This design was run with a modified .lib file in place of the original IHP SG13G2 PDK's. Gate delays, capacitances and power were changed (see the excerpt below), so these are not the results of the original IHP SG13G2. The PDK's .lef, .gds and wire RC files are unchanged.

==> src/rtl/game_pkg.sv <==
`default_nettype none
// ============================================================================
//  Module   : game_pkg
//  Purpose  : Shared button index map and difficulty encodings used by the
//             button conditioner and the top-level wrapper.
//  Revision : 1.0 - initial release
// ============================================================================
package game_pkg;

  // Bit positions of the board push-buttons inside btn_raw / btn_level / btn_press
  localparam int BTN_U = 0;
  localparam int BTN_D = 1;
  localparam int BTN_L = 2;
  localparam int BTN_R = 3;
  localparam int BTN_C = 4;

  // Lowest button count that still covers every mapped button
  localparam int BTN_MAP_COUNT = 5;

  // Difficulty encodings driven onto the processor difficulty_in bus
  localparam logic [31:0] DIFF_EASY = 32'd1;
  localparam logic [31:0] DIFF_MED  = 32'd2;
  localparam logic [31:0] DIFF_HARD = 32'd3;

  // Next difficulty from this cycle's press pulses; L beats C beats R,
  // and a locked register keeps its current value.
  function automatic logic [31:0] next_difficulty(
    input logic [31:0] cur,
    input logic        lock,
    input logic        press_l,
    input logic        press_c,
    input logic        press_r
  );
    logic [31:0] nxt;
    nxt = cur;
    if (!lock) begin
      if (press_l) begin
        nxt = DIFF_EASY;
      end else if (press_c) begin
        nxt = DIFF_MED;
      end else if (press_r) begin
        nxt = DIFF_HARD;
      end
    end
    return nxt;
  endfunction

endpackage : game_pkg
`default_nettype wire

==> src/rtl/debounce_channel.sv <==
`default_nettype none
// ============================================================================
//  Module   : debounce_channel
//  Purpose  : One push-button channel: two-flop synchronizer, counter-based
//             debounce of both press and release, and a registered one-cycle
//             pulse on each debounced rising edge.
//  Revision : 1.0 - initial release
// ============================================================================
module debounce_channel #(
  parameter int DEBOUNCE_CYCLES = 500000,
  parameter int CNT_W           = 20
) (
  input  logic clock,
  input  logic reset,
  input  logic raw,
  output logic level,
  output logic press
);

  // The counter must reach DEBOUNCE_CYCLES-1 without wrapping
  generate
    if ((64'd1 << CNT_W) <= 64'(DEBOUNCE_CYCLES)) begin : g_bad_cnt_w
      $error("debounce_channel: CNT_W too small for DEBOUNCE_CYCLES");
    end
    if (DEBOUNCE_CYCLES < 1) begin : g_bad_cycles
      $error("debounce_channel: DEBOUNCE_CYCLES must be at least 1");
    end
  endgenerate

  localparam logic [CNT_W-1:0] c_CNT_LAST = CNT_W'(DEBOUNCE_CYCLES - 1);

  logic             sync1_q;
  logic             sync2_q;
  logic [CNT_W-1:0] cnt_q;
  logic [CNT_W-1:0] cnt_d;
  logic             level_q;
  logic             level_d;
  logic             level_dly_q;
  logic             press_q;

  // Bring the asynchronous pin into the clock domain
  always_ff @(posedge clock or posedge reset) begin
    if (reset) begin
      sync1_q <= 1'b0;
      sync2_q <= 1'b0;
    end else begin
      sync1_q <= raw;
      sync2_q <= sync1_q;
    end
  end

  // Accept a new level only after it has differed for DEBOUNCE_CYCLES edges in a row
  always_comb begin
    cnt_d   = cnt_q;
    level_d = level_q;
    if (sync2_q == level_q) begin
      cnt_d = '0;
    end else if (cnt_q == c_CNT_LAST) begin
      level_d = sync2_q;
      cnt_d   = '0;
    end else begin
      cnt_d = cnt_q + 1'b1;
    end
  end

  // Debounce state registers
  always_ff @(posedge clock or posedge reset) begin
    if (reset) begin
      cnt_q   <= '0;
      level_q <= 1'b0;
    end else begin
      cnt_q   <= cnt_d;
      level_q <= level_d;
    end
  end

  // Pulse for one cycle, the cycle after the debounced level rises
  always_ff @(posedge clock or posedge reset) begin
    if (reset) begin
      level_dly_q <= 1'b0;
      press_q     <= 1'b0;
    end else begin
      level_dly_q <= level_q;
      press_q     <= level_q & ~level_dly_q;
    end
  end

  assign level = level_q;
  assign press = press_q;

endmodule : debounce_channel
`default_nettype wire

==> src/rtl/button_conditioner.sv <==
`default_nettype none
// ============================================================================
//  Module   : button_conditioner
//  Purpose  : Conditions the five board push-buttons (sync, debounce, press
//             pulse) and holds the lockable difficulty register fed to the CPU.
//  Revision : 1.0 - initial release
// ============================================================================
module button_conditioner
  import game_pkg::*;
#(
  parameter int NUM_BTN         = 5,
  parameter int DEBOUNCE_CYCLES = 500000,
  parameter int CNT_W           = 20,
  parameter int DIFF_RESET      = 1
) (
  input  logic               clock,
  input  logic               reset,
  input  logic [NUM_BTN-1:0] btn_raw,
  input  logic               difficulty_lock,
  output logic [NUM_BTN-1:0] btn_level,
  output logic [NUM_BTN-1:0] btn_press,
  output logic [31:0]        difficulty,
  output logic               difficulty_changed
);

  // The difficulty logic addresses buttons by their fixed bit positions
  generate
    if (NUM_BTN < BTN_MAP_COUNT) begin : g_bad_num_btn
      $error("button_conditioner: NUM_BTN must cover the U/D/L/R/C map");
    end
  endgenerate

  localparam logic [31:0] c_DIFF_RESET = 32'(DIFF_RESET);

  // One independent conditioning channel per button
  generate
    for (genvar i = 0; i < NUM_BTN; i++) begin : g_chan
      debounce_channel #(
        .DEBOUNCE_CYCLES (DEBOUNCE_CYCLES),
        .CNT_W           (CNT_W)
      ) u_chan (
        .clock (clock),
        .reset (reset),
        .raw   (btn_raw[i]),
        .level (btn_level[i]),
        .press (btn_press[i])
      );
    end
  endgenerate

  logic [31:0] diff_q;
  logic [31:0] diff_d;
  logic        changed_q;
  logic        changed_d;

  // Select the next difficulty from this cycle's press pulses
  always_comb begin
    diff_d    = next_difficulty(diff_q, difficulty_lock,
                                btn_press[BTN_L], btn_press[BTN_C], btn_press[BTN_R]);
    changed_d = (diff_d != diff_q);
  end

  // Difficulty register and its change pulse update together
  always_ff @(posedge clock or posedge reset) begin
    if (reset) begin
      diff_q    <= c_DIFF_RESET;
      changed_q <= 1'b0;
    end else begin
      diff_q    <= diff_d;
      changed_q <= changed_d;
    end
  end

  assign difficulty         = diff_q;
  assign difficulty_changed = changed_q;

endmodule : button_conditioner
`default_nettype wire

==> config.mk <==
export PLATFORM = ihp-sg13g2
export DESIGN_NAME = button_conditioner
export DESIGN_NICKNAME = d
export VERILOG_FILES = /design/src/rtl/game_pkg.sv /design/src/rtl/debounce_channel.sv /design/src/rtl/button_conditioner.sv
export SDC_FILE = /design/constraint.sdc
export NUM_CORES = 1
export LEC_CHECK = 0
export BUFFER_PORTS_ARGS = -buffer_cell sg13g2_buf_2
export CAP_MARGIN = 20
export CORE_MARGIN = 22
export CORE_UTILIZATION = 40
export CTS_CLUSTER_DIAMETER = 30
export CTS_CLUSTER_SIZE = 8
export DETAILED_ROUTE_END_ITERATION = 6
export LIB_FILES = /design/modified/sg13g2_stdcell_typ_1p20V_25C.lib
export PLACE_DENSITY = 0.54
export SLEW_MARGIN = 0
export SYNTH_ARGS = -nofsm -noshare
export SYNTH_HDL_FRONTEND = slang
export SYNTH_HIERARCHICAL = 1
export SYNTH_SLANG_ARGS = --single-unit
==> constraint.sdc <==
create_clock -name clock -period 2.7 [get_ports clock]
set_input_delay 0.27 -clock clock [delete_from_list [all_inputs] [get_ports clock]]
set_output_delay 0.27 -clock clock [all_outputs]
set_load 0.05 [all_outputs]
==> ihp-sg13g2_excerpts/config.mk <==
# Some lines of ihp-sg13g2/config.mk
# A value set with ?= is a default, which the design's own settings replace.
export DONT_USE_CELLS += \
sg13g2_lgcp_1 \
sg13g2_sighold \
sg13g2_slgcp_1 \
sg13g2_dfrbp_2
export MIN_ROUTING_LAYER    ?= Metal2
export MAX_ROUTING_LAYER    ?= Metal5
==> ihp-sg13g2_excerpts/tech.lef <==
# Some lines of ihp-sg13g2/lef/sg13g2_tech.lef
LAYER Metal2
  TYPE ROUTING ;
  DIRECTION VERTICAL ;
  PITCH 0.48 ;
  WIDTH 0.20 ;
END Metal2
LAYER Metal3
  TYPE ROUTING ;
  DIRECTION HORIZONTAL ;
  PITCH 0.42 ;
  WIDTH 0.20 ;
END Metal3
LAYER Metal4
  TYPE ROUTING ;
  DIRECTION VERTICAL ;
  PITCH 0.48 ;
  WIDTH 0.20 ;
END Metal4
LAYER Metal5
  TYPE ROUTING ;
  DIRECTION HORIZONTAL ;
  PITCH 0.42 ;
  WIDTH 0.20 ;
END Metal5
# Some lines of ihp-sg13g2/lef/sg13g2_stdcell.lef
SITE CoreSite
  CLASS CORE ;
  SIZE 0.48 BY 3.78 ;
END CoreSite
==> ihp-sg13g2_excerpts/setRC.tcl <==
# Some lines of ihp-sg13g2/setRC.tcl
# kohm/um and pF/um, for estimates until the routed wires are extracted.
set_layer_rc -layer Metal2 -resistance 2.53519E-03 -capacitance 1.69121E-04
set_layer_rc -layer Metal3 -resistance 1.54329E-03 -capacitance 1.82832E-04
set_layer_rc -layer Metal4 -resistance 6.31424E-04 -capacitance 1.66454E-04
set_layer_rc -layer Metal5 -resistance 6.84051E-04 -capacitance 8.57431E-05
set_wire_rc -signal -resistance 2.07259E-03 -capacitance 1.73072E-04
set_wire_rc -clock -resistance 2.48603E-03 -capacitance 1.44812E-04
==> ihp-sg13g2_excerpts/modified/cells.lib <==
/* modified .lib (not the original values) */
/* An excerpt, not the whole library; the values are the modified ones that the flow read. It holds,
   for a selection of cell families, the type with the most instances after synthesis of run 1. It
   also covers part of the worst setup path after synthesis of run 1. Delay tables are given for
   some arcs of that path, cut to the rows and columns near its slews and loads. Further tables are
   examples, with their first few index points only. Other cells, attributes and tables are omitted.
   */
/* /design/modified/sg13g2_stdcell_typ_1p20V_25C.lib (modified) */
library (sg13g2_stdcell_typ_1p20V_25C) {
  delay_model : table_lookup;
  capacitive_load_unit (1,pf);
  leakage_power_unit : "1pW";
  time_unit : "1ns";
  voltage_unit : "1V";
  nom_voltage : 1.2;
  power_lut_template (POWER_7x7ds1) {
    variable_1 : input_transition_time;
    variable_2 : total_output_net_capacitance;
  }
  lu_table_template (TIMING_DELAY_7x7ds1) {
    variable_1 : input_net_transition;
    variable_2 : total_output_net_capacitance;
  }
  power_lut_template (passive_POWER_7x1ds1) {
    variable_1 : input_transition_time;
  }
  cell (sg13g2_a221oi_1) {
    area : 14.5152;
    cell_leakage_power : 260.462;
    pin (Y) {
      direction : "output";
      function : "!((A1*A2)+(B1*B2)+C1)";
      max_capacitance : 0.3;
      timing () {
        related_pin : "A1";
        timing_sense : negative_unate;
        timing_type : combinational;
        cell_rise (TIMING_DELAY_7x7ds1) {
          index_1 ("0.0186, 0.0966");
          index_2 ("0.001, 0.0234");
          values ( \
            "0.0715493, 0.205925", \
            "0.0905418, 0.226326" \
          );
        }
      }
    }
    pin (A1) {
      direction : "input";
      capacitance : 0.0033522;
    }
    pin (A2) {
      direction : "input";
      capacitance : 0.00339279;
    }
    pin (B1) {
      direction : "input";
      capacitance : 0.00330472;
    }
    pin (B2) {
      direction : "input";
      capacitance : 0.00341327;
    }
    pin (C1) {
      direction : "input";
      capacitance : 0.00322717;
    }
  }
  cell (sg13g2_and2_1) {
    area : 9.072;
    pin (X) {
      direction : "output";
      function : "(A*B)";
      max_capacitance : 0.3;
      timing () {
        related_pin : "B";
        timing_sense : positive_unate;
        timing_type : combinational;
        cell_fall (TIMING_DELAY_7x7ds1) {
          index_1 ("0.0186, 0.0966");
          index_2 ("0.001, 0.0234, 0.039");
          values ( \
            "0.0651315, 0.125043, 0.162199", \
            "0.103208, 0.164318, 0.201627" \
          );
        }
      }
    }
    pin (A) {
      direction : "input";
      capacitance : 0.00264426;
    }
    pin (B) {
      direction : "input";
      capacitance : 0.00263756;
    }
  }
  cell (sg13g2_and4_1) {
    area : 14.5152;
    cell_leakage_power : 229.383;
    pin (X) {
      direction : "output";
      function : "(A*B*C*D)";
      max_capacitance : 0.3;
    }
    pin (A) {
      direction : "input";
      capacitance : 0.00246456;
    }
    pin (B) {
      direction : "input";
      capacitance : 0.00259562;
    }
    pin (C) {
      direction : "input";
      capacitance : 0.00259084;
    }
    pin (D) {
      direction : "input";
      capacitance : 0.00259912;
    }
  }
  cell (sg13g2_buf_1) {
    area : 7.2576;
    cell_leakage_power : 270.277;
    pin (X) {
      direction : "output";
      function : "A";
      max_capacitance : 0.3;
      timing () {
        related_pin : "A";
        timing_sense : positive_unate;
        timing_type : combinational;
        cell_fall (TIMING_DELAY_7x7ds1) {
          index_1 ("0.0186, 0.0966");
          index_2 ("0.001, 0.0234, 0.039, 0.0648, 0.108");
          values ( \
            "0.0442666, 0.0906284, 0.11993, 0.168141, 0.248763", \
            "0.0718043, 0.119394, 0.148751, 0.197001, 0.277633" \
          );
        }
      }
    }
    pin (A) {
      direction : "input";
      capacitance : 0.00305558;
    }
  }
  cell (sg13g2_dfrbpq_1) {
    area : 48.9888;
    cell_leakage_power : 1056.77;
    pin (Q) {
      direction : "output";
      function : "IQ";
      max_capacitance : 0.3;
      timing () {
        related_pin : "CLK";
        timing_sense : non_unate;
        timing_type : rising_edge;
        cell_rise (TIMING_DELAY_7x7ds1) {
          index_1 ("0.0186, 0.0966");
          index_2 ("0.039, 0.0648");
          values ( \
            "0.280764, 0.356947", \
            "0.321322, 0.397125" \
          );
        }
      }
    }
    pin (CLK) {
      direction : "input";
      capacitance : 0.00393295;
      internal_power () {
        rise_power (passive_POWER_7x1ds1) {
          index_1 ("0.0186, 0.0966");
          values ( \
            "0.00773276, 0.00746235" \
          );
        }
      }
    }
    pin (D) {
      direction : "input";
      capacitance : 0.00201586;
    }
    pin (RESET_B) {
      direction : "input";
      capacitance : 0.00722306;
    }
    ff (IQ,IQN) {
      clear : "RESET_B'";
      clocked_on : "CLK";
      next_state : "D";
    }
  }
  cell (sg13g2_inv_1) {
    area : 5.4432;
    cell_leakage_power : 107.105;
    pin (Y) {
      direction : "output";
      function : "!(A)";
      max_capacitance : 0.3;
      timing () {
        related_pin : "A";
        timing_sense : negative_unate;
        timing_type : combinational;
        cell_rise (TIMING_DELAY_7x7ds1) {
          index_1 ("0.0186, 0.0966, 0.174");
          index_2 ("0.001, 0.0234");
          values ( \
            "0.0232381, 0.0959335", \
            "0.0450117, 0.143938", \
            "0.055889, 0.181964" \
          );
        }
      }
    }
    pin (A) {
      direction : "input";
      capacitance : 0.00289612;
    }
  }
  cell (sg13g2_mux2_1) {
    area : 18.144;
    cell_leakage_power : 620.774;
    pin (X) {
      direction : "output";
      function : "(!S*A0)+(S*A1)";
      max_capacitance : 0.3;
      timing () {
        related_pin : "A0";
        timing_sense : positive_unate;
        timing_type : combinational;
        cell_rise (TIMING_DELAY_7x7ds1) {
          index_1 ("0.0186, 0.0966, 0.174");
          index_2 ("0.001, 0.0234, 0.039");
          values ( \
            "0.074652, 0.141382, 0.183326", \
            "0.108209, 0.175254, 0.217289", \
            "0.131045, 0.198933, 0.241104" \
          );
        }
      }
    }
    pin (A0) {
      direction : "input";
      capacitance : 0.00325324;
    }
    pin (A1) {
      direction : "input";
      capacitance : 0.00337499;
    }
    pin (S) {
      direction : "input";
      capacitance : 0.00590886;
    }
  }
  cell (sg13g2_nand2b_1) {
    area : 9.072;
    pin (Y) {
      direction : "output";
      function : "!(!A_N*B)";
      max_capacitance : 0.3;
      timing () {
        related_pin : "B";
        timing_sense : negative_unate;
        timing_type : combinational;
        cell_fall (TIMING_DELAY_7x7ds1) {
          index_1 ("0.0966, 0.174, 0.3294");
          index_2 ("0.001, 0.0234, 0.039");
          values ( \
            "0.0379248, 0.104139, 0.144365", \
            "0.0467641, 0.123275, 0.165506", \
            "0.0582846, 0.154857, 0.202263" \
          );
        }
      }
    }
    pin (A_N) {
      direction : "input";
      capacitance : 0.00235429;
    }
    pin (B) {
      direction : "input";
      capacitance : 0.00317664;
    }
  }
  cell (sg13g2_nand3_1) {
    area : 9.072;
    cell_leakage_power : 211.859;
    pin (Y) {
      direction : "output";
      function : "!(A*B*C)";
      max_capacitance : 0.3;
    }
    pin (A) {
      direction : "input";
      capacitance : 0.00302376;
    }
    pin (B) {
      direction : "input";
      capacitance : 0.00315996;
    }
    pin (C) {
      direction : "input";
      capacitance : 0.00312813;
    }
  }
  cell (sg13g2_nor2_1) {
    area : 7.2576;
    cell_leakage_power : 194.87;
    pin (Y) {
      direction : "output";
      function : "!(A+B)";
      max_capacitance : 0.3;
      timing () {
        related_pin : "A";
        timing_sense : negative_unate;
        timing_type : combinational;
        cell_rise (TIMING_DELAY_7x7ds1) {
          index_1 ("0.0966, 0.174");
          index_2 ("0.001, 0.0234");
          values ( \
            "0.0406786, 0.126505", \
            "0.0486502, 0.143342" \
          );
        }
      }
    }
    pin (A) {
      direction : "input";
      capacitance : 0.00431777;
    }
    pin (B) {
      direction : "input";
      capacitance : 0.00414507;
    }
  }
  cell (sg13g2_o21ai_1) {
    area : 9.072;
    cell_leakage_power : 290.006;
    pin (Y) {
      direction : "output";
      function : "!((A1+A2)*B1)";
      max_capacitance : 0.3;
      timing () {
        related_pin : "A1";
        timing_sense : negative_unate;
        timing_type : combinational;
        cell_rise (TIMING_DELAY_7x7ds1) {
          index_1 ("0.0186, 0.0966");
          index_2 ("0.001, 0.0234");
          values ( \
            "0.0634994, 0.212446", \
            "0.0905809, 0.24323" \
          );
        }
      }
    }
    pin (A1) {
      direction : "input";
      capacitance : 0.003911;
    }
    pin (A2) {
      direction : "input";
      capacitance : 0.0038751;
    }
    pin (B1) {
      direction : "input";
      capacitance : 0.00372317;
    }
  }
  cell (sg13g2_or3_1) {
    area : 12.7008;
    cell_leakage_power : 282.861;
    pin (X) {
      direction : "output";
      function : "(A+B+C)";
      max_capacitance : 0.3;
      timing () {
        related_pin : "A";
        timing_sense : positive_unate;
        timing_type : combinational;
        cell_rise (TIMING_DELAY_7x7ds1) {
          index_1 ("0.0186, 0.0966, 0.174");
          index_2 ("0.001, 0.0234, 0.039");
          values ( \
            "0.0574552, 0.117655, 0.156557", \
            "0.0938434, 0.154395, 0.193261", \
            "0.118583, 0.180106, 0.218938" \
          );
        }
      }
      internal_power () {
        related_pin : "C";
        rise_power (POWER_7x7ds1) {
          index_1 ("0.0186, 0.0966, 0.174");
          index_2 ("0.001, 0.0234, 0.039");
          values ( \
            "0.00491422, 0.00530747, 0.00529652", \
            "0.0046731, 0.00496614, 0.00505416", \
            "0.00461321, 0.00480691, 0.0048672" \
          );
        }
      }
    }
    pin (A) {
      direction : "input";
      capacitance : 0.00373569;
    }
    pin (B) {
      direction : "input";
      capacitance : 0.00363979;
    }
    pin (C) {
      direction : "input";
      capacitance : 0.00346044;
    }
  }
  cell (sg13g2_xnor2_1) {
    area : 14.5152;
    cell_leakage_power : 465.493;
    pin (Y) {
      direction : "output";
      function : "!(A^B)";
      max_capacitance : 0.3;
      timing () {
        related_pin : "A";
        timing_sense : non_unate;
        timing_type : combinational;
        cell_rise (TIMING_DELAY_7x7ds1) {
          index_1 ("0.0186, 0.0966");
          index_2 ("0.001, 0.0234");
          values ( \
            "0.0337256, 0.115577", \
            "0.0508014, 0.135521" \
          );
        }
      }
      internal_power () {
        related_pin : "B";
        rise_power (POWER_7x7ds1) {
          index_1 ("0.0186, 0.0966, 0.174");
          index_2 ("0.001, 0.0234, 0.039");
          values ( \
            "0.00572736, 0.00570355, 0.00557361", \
            "0.00548458, 0.00559809, 0.0055705", \
            "0.0054886, 0.00560812, 0.00556853" \
          );
        }
      }
    }
    pin (A) {
      direction : "input";
      capacitance : 0.00725211;
    }
    pin (B) {
      direction : "input";
      capacitance : 0.00656392;
    }
  }
}
# results with the modified .lib
Use of the excerpt's cells after synthesis of run 1
Cells by type: dfrbpq_1 (number 158, total area 7740.2 µm²); nor2_1 (number 56, total area 406.4 µm²); o21ai_1 (number 42, total area 381.0 µm²); or3_1 (number 40, total area 508.0 µm²); nand3_1 (number 36, total area 326.6 µm²); inv_1 (number 35, total area 190.5 µm²); xnor2_1 (number 31, total area 450.0 µm²); a221oi_1 (number 26, total area 377.4 µm²); nand2b_1 (number 15, total area 136.1 µm²); buf_1 (number 15, total area 108.9 µm²); and4_1 (number 10, total area 145.2 µm²); mux2_1 (number 5, total area 90.7 µm²); and2_1 (number 5, total area 45.4 µm²); types not in the excerpt (17) (number 196, total area 2150.0 µm²); all cells (number 670, total area 13056.4 µm²).

Worst setup path after synthesis of run 1, arc by arc
No wires, ideal clock.

Path kind: register to register. Clock arrival at the launching flip-flop: 0.0000 ns.

Arcs: dfrbpq_1 (arc CLK to Q, edge in and out rise to rise, input transition 0.0000 ns, output load 0.0642 pF, arc delay 0.3457 ns); nand2b_1 (arc B to Y, edge in and out rise to fall, input transition 0.2828 ns, output load 0.0193 pF, arc delay 0.1287 ns); and2_1 (arc B to X, edge in and out fall to fall, input transition 0.0946 ns, output load 0.0030 pF, arc delay 0.1077 ns); buf_1 (arc A to X, edge in and out fall to fall, input transition 0.0246 ns, output load 0.0212 pF, arc delay 0.0883 ns); buf_1 (arc A to X, edge in and out fall to fall, input transition 0.0617 ns, output load 0.0433 pF, arc delay 0.1438 ns); nor2_1 (arc A to Y, edge in and out fall to rise, input transition 0.1170 ns, output load 0.0020 pF, arc delay 0.0467 ns).

Arrival time: 0.8610 ns. Data required time: 2.5743 ns. Slack: 1.7133 ns.

# results with the modified .lib
==> out/results.tsv, run 1 <==
stage	metric	value	unit
finish	fin_cells	781	
floorplanning	rows	47	
hold_path	hold_depth	3	
synth	yosys_warnings	8	
route	drt_iter0_drc	201	
worst_setup_path	cp-start-kind	flop	
finish	final_area	0.0151	sq mm
finish	syn_to_final_growth	15.3	%
route	wire_per_inst	26.6	um
global_routing	grt_pass1_wl	33900	um
power	p_leak	2670	nW
sta	period_minus_slack	1.23	ns
synth	synth_cells	670	
placement	dp_hpwl	15000	um
sta	clock_skew	0.00552	ns
global_routing	grt_max_degree	17	
sta	tns	0	ns
worst_setup_path	worstSetupPathType	flop to flop	
floorplanning	core_area	0.0321	sq mm
sta	fin_ws	1.47	ns
global_routing	globalRouteTotalUtil	5.56	%
clocking	clockRootBuffer	buf_8	
synth	syn_nets	678	
sta	rsz0062_at_grt	no	
sta	slew_headroom	88.9	%
hold_path	hold_path.class	input port to flop	
placement	finalWeightedCongestion	0.538	
sta	fin_crit_sh	45.6	%
clocking	cts.sinks	158	
route	postRouteAntennaNets	0	
floorplanning	io_pins	51	
sta	drv_slew	0	
global_routing	antenna_found_initial	0	
placement	dpl_cell_area	0.0135	sq mm
finish	fillers	1795	
run_status	violations	max-fanout violations	
power	ir_drop	3720	uV
synth	yosysSeqAreaShare	59.3	%
floorplanning	taps	0	
placement	dp.cells	725	
route	dr.pass1.iters	7	
global_routing	grt_pass1_vias	5346	
floorplanning	start_util	40.7	%
sta	drv_fanout	1	
placement	dp_slack	1.41	ns
finish	nNetsFinal	789	
route	dr_total_vias	5210	
clocking	clock_latency	0.34	ns
sta	finalHoldViolations	0	
global_routing	overflow	0	
clocking	htree_levels	5	
synth	netlist_area	0.0131	sq mm
worst_setup_path	cp.arrival	1.43	ns
clocking	cts_setup_buffers	0	
clocking	tritoncts	built	
placement	place.port_buffers	50	
route	routed_wl	20700	um
route	drc	0	
floorplanning	die_x	225	um
worst_setup_path	cp_max_fo	8	
synth	ys_types	30	
sta	worst_pin_slew	0.280	ns
synth	post_synth.cell_area_avg	19.5	sq um
sta	max_freq	811	MHz
finish	layout-drive-gt1-share	14.6	%
finish	antennaDiodeCount	0	
job	max-cap-violations	0	
synth	synth_flop_cell	dfrbpq_1	
floorplanning	die_h	225	um
worst_setup_path	r2r_cells	5	
power	power.density	286	mW/mm^2
sta	setup_violations	0	
clocking	clockBufferDepth	3	
route	viasPerCell	6.67	
clocking	numCtsBuffers	49	
sta	holdWs	0.103	ns
worst_setup_path	cp.required	2.90	ns
worst_setup_path	end_kind	flop	
floorplanning	die-area	0.0505	sq mm
synth	ys_ff_latch	158	
run_status	status	finished, violations left	
clocking	cts.clk_slew.worst_paths	0.02	ns
==> cell usage after synthesis, types with 2 or more instances <==
library cell	n	area (sq um)
dfrbpq_1	158	7740
nor2_1	56	406
o21ai_1	42	381
or3_1	40	508
nand3_1	36	327
inv_1	35	191
xnor2_1	31	450
a221oi_1	26	377
nand4_1	26	283
nor2b_1	26	236
xor2_1	25	363
nor4_1	23	250
nand2_1	22	160
a21oi_1	17	154
buf_1	15	109
nand2b_1	15	136
and4_1	10	145
nor2b_2	10	127
nor3_1	10	90.7
or4_1	10	145
and2_1	5	45.4
and3_1	5	63.5
buf_2	5	45.4
buf_4	5	72.6
mux2_1	5	90.7
or2_1	5	45.4
buf_8	3	70.8
nor2_2	2	21.8
==> power by group <==
group          switching (mW)  internal, mW
clock                   0.960          1.01
sequential             0.0183          2.24
combinational          0.0677        0.0166
total                    1.05          3.26
==> repair_timing <==
item,4_1_cts,5_1_grt
endpoints found under the hold margin,5,0
gates resized for setup,0,0
hold buffers,5,0
endpoints found under the setup margin,0,0
==> cell usage in the layout (no fill, tap or decap), drive strengths merged, types with 6 or more instances in the layout <==
cell	n
xnor2	31
a221oi	26
and4	10
nand2b	15
nand3	36
nand4	26
o21ai	42
a21oi	17
nor4	23
or2	6
xor2	25
nor2b	36
dfrbpq	158
nand2	22
nor3	10
or4	10
or3	40
inv	35
buf	134
nor2	58
==> final timing paths <==
check,endpoint,slack [ns],from
max in group asynchronous,difficulty[31],1.79,reset
worst min-delay path,difficulty[0],0.10,difficulty_lock
min in group asynchronous,g_chan[0].u_chan/cnt_q[7],0.27,reset
worst max register to register,g_chan[3].u_chan/cnt_q[16],1.47,g_chan[3].u_chan/cnt_q[0]
worst min register to register,g_chan[4].u_chan/sync2_q,0.21,g_chan[4].u_chan/sync1_q
worst max-delay path,g_chan[3].u_chan/cnt_q[16],1.47,g_chan[3].u_chan/cnt_q[0]
==> layer usage <==
metal | global-route usage, % | vias to the layer above | wire length [um]
Metal1 | - | 2733 | -
Metal2 | 13.8 | 2411 | 11200
Metal3 | 8.72 | 66 | 8970
Metal4 | 0.348 | 0 | 540
Metal5 | 0 | - | 0
==> layout make-up <==
cell class | instances | area [sq um] | area share (%)
sequential | 158 | 7740 | 51.4
multi-input combinational | 449 | 4830 | 32.1
clock buffer | 51 | 1520 | 10.1
timing repair buffer | 88 | 775 | 5.15
inverter | 35 | 191 | 1.27
==> stage by stage <==
| stage | utilization, % | power (mW) |
|---|---|---|
| 6_report | 47.0 | 4.31 |
| 5_1_grt | 47.0 | 4.46 |
| 4_1_cts | 47.0 | 4.35 |
| 3_5_place_dp | 42.0 | 2.35 |
| 3_3_place_gp | 42.0 | 2.35 |
| 2_1_floorplan | - | 2.33 |
==> kinds of logic after synthesis <==
logic type | after synthesis | synth area share, %
xor+xnor | 56 | 6.23
buf+inv | 63 | 3.74
compound gates | 86 | 7.07
simple gates | 302 | 23.0
flops | 158 | 59.3
mux | 5 | 0.695
==> state kept, by name (all words and copies together) (netlist names) <==
signal and flops:
g_chan.u_chan/level_dly_q 5, difficulty 32, g_chan.u_chan/press 5, g_chan.u_chan/cnt_q 100
difficulty_changed 1, g_chan.u_chan/sync2_q 5, g_chan.u_chan/sync1_q 5, g_chan.u_chan/level 5
==> worst max-delay path, cell delays in order, from the launching register on <==
cell      delay [ns]
dfrbpq_1        0.26
nand4_1         0.15
or4_1           0.27
buf_1           0.15
or3_1           0.15
a221oi_1        0.10
Note: power is estimated with default switching activity, not from simulation.
==> run 2, diff against run 1 <==
==> constraint.sdc (replaced) <==
create_clock -name clock -period 1.2 [get_ports clock]
set_input_delay 0.12 -clock clock [delete_from_list [all_inputs] [get_ports clock]]
set_output_delay 0.12 -clock clock [all_outputs]
set_load 0.05 [all_outputs]
# results with the modified .lib
==> out/results.tsv, run 2 (synthesized netlist as in run 1, its figures left out) <==
stage	metric	value	unit
finish	mostFrequentLayoutCell	dfrbpq_1	
worst_setup_path	cp-start-kind	flop	
clocking	tritoncts	built	
worst_setup_path	cp.required	1.40	ns
sta	setup_violations	0	
hold_path	hold_path.class	input port to asynchronous set/reset pin	
finish	largest_reg_flops	100	
worst_setup_path	end_kind	flop	
clocking	clockRootBuffer	buf_8	
route	drt_iter0_drc	252	
finish	layout-drive-gt1-share	15.7	%
sta	drv_fanout	1	
placement	dpl_cell_area	0.0138	sq mm
power	p_leak	2610	nW
route	postRouteAntennaNets	0	
finish	final_cell_mix	158 x dfrbpq_1, 62 x buf_2, 60 x buf_1	
sta	max_freq	871	MHz
clocking	cts.clk_slew.worst_paths	0.02	ns
global_routing	grt_pass1_wl	35300	um
worst_setup_path	rr_startpoint	g_chan[3].u_chan/cnt_q[1]	
floorplanning	die_h	225	um
clocking	cts.sinks	158	
finish	seqCellArea	0.00774	sq mm
sta	tns	0	ns
floorplanning	rows	47	
route	routed_wl	21700	um
sta	rsz0062_at_grt	no	
worst_setup_path	worstSetupPathType	flop to flop	
sta	clock_skew	0.0235	ns
sta	period_minus_slack	1.15	ns
route	wire_per_inst	26.4	um
finish	final_area	0.0154	sq mm
sta	finalHoldViolations	0	
sta	worst_pin_slew	0.343	ns
clocking	clock_latency	0.36	ns
finish	regMostFlops	g_chan.u_chan/cnt_q	
sta	holdWs	0.0532	ns
route	dr.pass1.iters	4	
placement	dp_hpwl	16100	um
worst_setup_path	startpoint	g_chan[3].u_chan/cnt_q[1]	
clocking	cts_setup_buffers	0	
floorplanning	die_x	225	um
floorplanning	taps	0	
global_routing	grt_pass1_vias	5487	
route	dr_total_vias	5393	
finish	nNetsFinal	831	
placement	finalWeightedCongestion	0.530	
worst_setup_path	r2r_cells	5	
run_status	violations	max-fanout violations	
power	power	9.75	mW
floorplanning	core_area	0.0321	sq mm
sta	drv_slew	0	
global_routing	globalRouteTotalUtil	5.81	%
power	power.density	631	mW/mm^2
placement	place.port_buffers	50	
floorplanning	die-area	0.0505	sq mm
floorplanning	io_pins	51	
clocking	clockBufferDepth	3	
finish	syn_to_final_growth	18.3	%
worst_setup_path	crit_path_end	g_chan[3].u_chan/cnt_q[18]	
finish	multi_input_area	0.00483	sq mm
worst_setup_path	r2r-end	g_chan[3].u_chan/cnt_q[18]	
clocking	numCtsBuffers	49	
global_routing	grt_max_degree	17	
worst_setup_path	cp_max_fo	8	
sta	fin_crit_sh	95.7	%
worst_setup_path	cp.arrival	1.34	ns
job	max-cap-violations	0	
finish	fillers	1801	
global_routing	antenna_found_initial	0	
run_status	status	finished, violations left	
sta	slew_headroom	86.3	%
route	viasPerCell	6.55	
worst_setup_path	reg2reg_setup_slack	0.05	ns
global_routing	overflow	0	
floorplanning	start_util	40.7	%
clocking	htree_levels	5	
finish	antennaDiodeCount	0	
power	ir_drop	28200	uV
route	drc	0	
==> run 2: cell types whose count changed in the layout (fill, tap and decap cells not counted), sizes merged <==
cell and delta:
dlygate4sd3 +1, buf +41
==> run 2: worst max-delay path, stage by stage, from the launching register on <==
cell	delay (ns)
dfrbpq_1	0.24
nand4_1	0.14
or4_1	0.26
buf_2	0.12
or3_1	0.15
a221oi_1	0.10
==> run 2: cell type report <==
cell class	count	share of cell area (%)
clock buffer	51	9.86
multi-input combinational	449	31.3
sequential	158	50.1
timing repair buffer	130	7.53
inverter	35	1.25
==> run 2: metal layers <==
| layer | routed length [um] | global-route usage [%] | share of wire (%) |
|---|---|---|---|
| Metal5 | 0 | 0 | 0 |
| Metal4 | 321 | 0 | 1.5 |
| Metal2 | 11900 | 15.1 | 55 |
| Metal3 | 9490 | 8.86 | 44 |
==> run 2: worst min path at each step <==
stage	from	to	slack, ns	depth (start not counted)
6_report	reset	difficulty[1]	0.05	2
4_1_cts	reset	difficulty[1]	0.03	2
2_1_floorplan	btn_raw[0]	g_chan[0].u_chan/sync1_q	0.15	0
5_1_grt	reset	difficulty[1]	0.02	2
3_3_place_gp	g_chan[2].u_chan/sync1_q	g_chan[2].u_chan/sync2_q	0.20	0
3_5_place_dp	g_chan[2].u_chan/sync1_q	g_chan[2].u_chan/sync2_q	0.20	0
==> run 2: repair_timing <==
item                                    CTS  global route
resized for setup                         0             1
endpoints found under the hold margin     8             0
endpoints found under the setup margin    0             2
hold buffers                              6             0
==> run 2: through the flow <==
step | setup slack (ns) | instances | util [%]
after floorplan | 0.152 | 670 | -
after global placement | 0.122 | 766 | 43.1
after detailed placement | 0.0548 | 766 | 43.1
after CTS | 0.0607 | 823 | 48.2
after global routing | 0.00620 | 823 | 48.2
final | 0.0521 | 823 | 48.2
==> run 2: where the power goes <==
part	total (mW)	internal, mW	switching (mW)
combinational	0.218	0.0501	0.168
clock	4.47	2.28	2.19
sequential	5.06	5.03	0.0314
total	9.75	7.36	2.39
==> run 3, diff against run 2 <==
--- a/config.mk
+++ b/config.mk
@@ -5,6 +5,7 @@
 export SDC_FILE = /design/constraint.sdc
 export NUM_CORES = 1
 export LEC_CHECK = 0
+export ABC_AREA = 1
 export BUFFER_PORTS_ARGS = -buffer_cell sg13g2_buf_2
 export CAP_MARGIN = 20
 export CORE_MARGIN = 22
@@ -13,7 +14,9 @@
 export CTS_CLUSTER_SIZE = 8
 export DETAILED_ROUTE_END_ITERATION = 6
 export LIB_FILES = /design/modified/sg13g2_stdcell_typ_1p20V_25C.lib
-export PLACE_DENSITY = 0.54
+export MAX_ROUTING_LAYER = Metal4
+export PLACE_DENSITY = 0.55
+export RECOVER_POWER = 25
 export SLEW_MARGIN = 0
 export SYNTH_ARGS = -nofsm -noshare
 export SYNTH_HDL_FRONTEND = slang
# results with the modified .lib
==> out/results.tsv, run 3 <==
stage	metric	value	unit
route	dr.pass1.iters	4	
finish	antennaDiodeCount	0	
synth	synth_area_leaders	dfrbpq_1 62%, nor2_1 7.1%, nor3_1 5.9%, nor2b_2 5.5%, nand2_1 3.9%	
global_routing	globalRouteTotalUtil	7.39	%
sta	worst_pin_slew	0.263	ns
placement	finalWeightedCongestion	0.630	
power	power.density	658	mW/mm^2
worst_setup_path	rr_startpoint	g_chan[1].u_chan/cnt_q[0]	
finish	layout-drive-gt1-share	23.2	%
worst_setup_path	cp.arrival	1.35	ns
synth	yosysSeqAreaShare	62.5	%
synth	ys_types	23	
synth	synthSimpleGateAreaFrac	30.6	%
power	p_leak	2480	nW
sta	slew_headroom	89.5	%
synth	post_synth.cell_area_avg	17.9	sq um
route	routed_wl	18800	um
clocking	clockRootBuffer	buf_8	
sta	drv_fanout	1	
floorplanning	core_area	0.0305	sq mm
worst_setup_path	worstSetupPathType	flop to flop	
route	drc	0	
floorplanning	die_h	220	um
synth	yosys_warnings	8	
synth	synth_top_area_share	62.5	%
clocking	clockBufferDepth	3	
finish	syn_to_final_growth	19.9	%
power	power_frac_clock	45.7	%
finish	nNetsFinal	853	
worst_setup_path	startpoint	g_chan[1].u_chan/cnt_q[0]	
route	viasPerCell	5.61	
sta	setup_violations	0	
sta	finalHoldViolations	0	
floorplanning	start_util	40.6	%
route	drt_iter0_drc	135	
power	ir_drop	18900	uV
clocking	htree_levels	5	
global_routing	antenna_found_initial	0	
clocking	tritoncts	built	
synth	synth_cells	691	
synth	ys_ff_latch	158	
synth	synth.most_common_cell	dfrbpq_1	
hold_path	hold_path.class	input port to flop	
finish	mostFrequentLayoutCell	dfrbpq_1	
power	combinationalPowerShare	2.6	%
worst_setup_path	end_kind	flop	
synth	synth_xor_area_share	1.29	%
global_routing	overflow	0	
worst_setup_path	cp.required	1.42	ns
placement	place.port_buffers	50	
floorplanning	rows	46	
synth	synth_compound_area_share	0.220	%
sta	holdWs	0.176	ns
sta	clock_skew	0.00491	ns
clocking	cts.clk_slew.worst_paths	0.02	ns
global_routing	grt_pass1_wl	30600	um
synth	yosysTopAreaCell	dfrbpq_1	
global_routing	grt_pass1_vias	5057	
finish	final_cell_mix	151 x dfrbpq_1, 121 x nor2_1, 80 x inv_1, 80 x nor3_1, 66 x nand2_1	
hold_path	hold_start	btn_raw[4]	
run_status	violations	max-fanout violations	
sta	fin_crit_sh	94.7	%
floorplanning	taps	0	
power	seq_power_share	51.7	%
power	internal_power	7.36	mW
route	wire_per_inst	22.2	um
sta	period_minus_slack	1.14	ns
sta	max_freq	880	MHz
placement	dp_hpwl	13700	um
clocking	clock_latency	0.34	ns
synth	muxShareOfSynthArea	0.732	%
floorplanning	die-area	0.0484	sq mm
floorplanning	io_pins	51	
synth	syn_nets	699	
finish	largest_reg_flops	100	
synth	synth_comb_area_leader	simple AND/OR/NAND/NOR gates	
global_routing	grt_max_degree	17	
route	dr_total_vias	4737	
clocking	numCtsBuffers	49	
power	swShare	24.7	%
synth	synth_flop_cell	dfrbpq_1	
route	postRouteAntennaNets	0	
floorplanning	die_x	220	um
power	power	9.78	mW
clocking	cts.sinks	158	
sta	drv_slew	0	
synth	netlist_area	0.0124	sq mm
job	max-cap-violations	0	
worst_setup_path	cp_max_fo	6	
sta	tns	0	ns
worst_setup_path	cp-start-kind	flop	
run_status	status	finished, violations left	
finish	regMostFlops	g_chan.u_chan/cnt_q	
synth	synthTopCellsByCount	158 x dfrbpq_1, 121 x nor2_1, 80 x inv_1, 80 x nor3_1, 66 x nand2_1	
sta	rsz0062_at_grt	yes	
finish	postLayoutCoreUtil	48.7	%
power	p_sw	2.41	mW
## run 3: cell count changes after synthesis, moves of 15 or more
cell | previous run | this run
xnor2_1 | 31 | 1
xor2_1 | 25 | 10
a221oi_1 | 26 | 0
inv_1 | 35 | 80
nor3_1 | 10 | 80
o21ai_1 | 42 | 0
nand2_1 | 22 | 66
nor2_1 | 56 | 121
nor2b_2 | 10 | 54
or3_1 | 40 | 0
## run 3: final cells by class
| type | count | area (sq um) |
|---|---|---|
| multi-input combinational | 442 | 4080 |
| fill | 1721 | 15700 |
| sequential | 158 | 7750 |
| inverter | 83 | 472 |
| clock buffer | 51 | 1520 |
| timing repair buffer | 111 | 1040 |
## run 3: worst paths after layout
path                            slack, ns  cells after the start                    endpoint
worst max-delay path                 0.06                     11  g_chan[1].u_chan/cnt_q[18]
worst min-delay path                 0.18                      2    g_chan[4].u_chan/sync1_q
worst max register to register       0.06                     11  g_chan[1].u_chan/cnt_q[18]
worst min register to register       0.21                      0    g_chan[2].u_chan/sync2_q
max in group asynchronous            0.54                      3               difficulty[0]
min in group asynchronous            0.19                      2   g_chan[4].u_chan/cnt_q[1]
## run 3: logic make-up after synthesis
| group | Yosys count |
|---|---|
| compound gates | 3 |
| xor+xnor | 11 |
| buf+inv | 91 |
| flops | 158 |
| mux | 5 |
| simple gates | 423 |
## run 3: power groups by stage
stage                     registers [mW]  logic [mW]  clock network [mW]
final                               5.06       0.254                4.46
after detailed placement            5.09       0.248                   0
after floorplan                     5.09       0.161                   0
after global placement              5.09       0.241                   0
after CTS                           5.05       0.257                4.56
after global routing                5.06       0.283                4.81
## run 3: what timing repair did
| action | in CTS | in global routing |
|---|---|---|
| hold buffers | 6 | 0 |
| hold endpoints to repair | 8 | 0 |
| gates resized for setup | 0 | 7 |
| setup endpoints to repair | 0 | 12 |
| setup buffers | 0 | 6 |
## run 3: per-stage QoR
stage                     cells  instance area, sq um  setup slack (ns)
after detailed placement    782                 13200            0.0539
after floorplan             691                 12400             0.133
after global routing        845                 14900          -0.00543
after CTS                   839                 14800            0.0457
final                       845                 14900            0.0640
after global placement      782                 13200            0.0774
## run 3: layer usage
layer / routed length (um) / global-route usage (%)
Metal2: 10300 / 13.1
Metal3: 8430 / 8.73
Metal4: 65 / 0
Metal5: 0 / -
## run 3: worst max-delay path: stages (launching register included)
cell,delay (ns)
dfrbpq_1,0.23
nand3_1,0.09
nor2b_2,0.04
nand4_1,0.10
nor2b_2,0.05
nand4_1,0.09
nor2b_2,0.07
nand4_1,0.11
nor2b_2,0.09
nand2_2,0.04
xor2_1,0.07
nor2_2,0.03
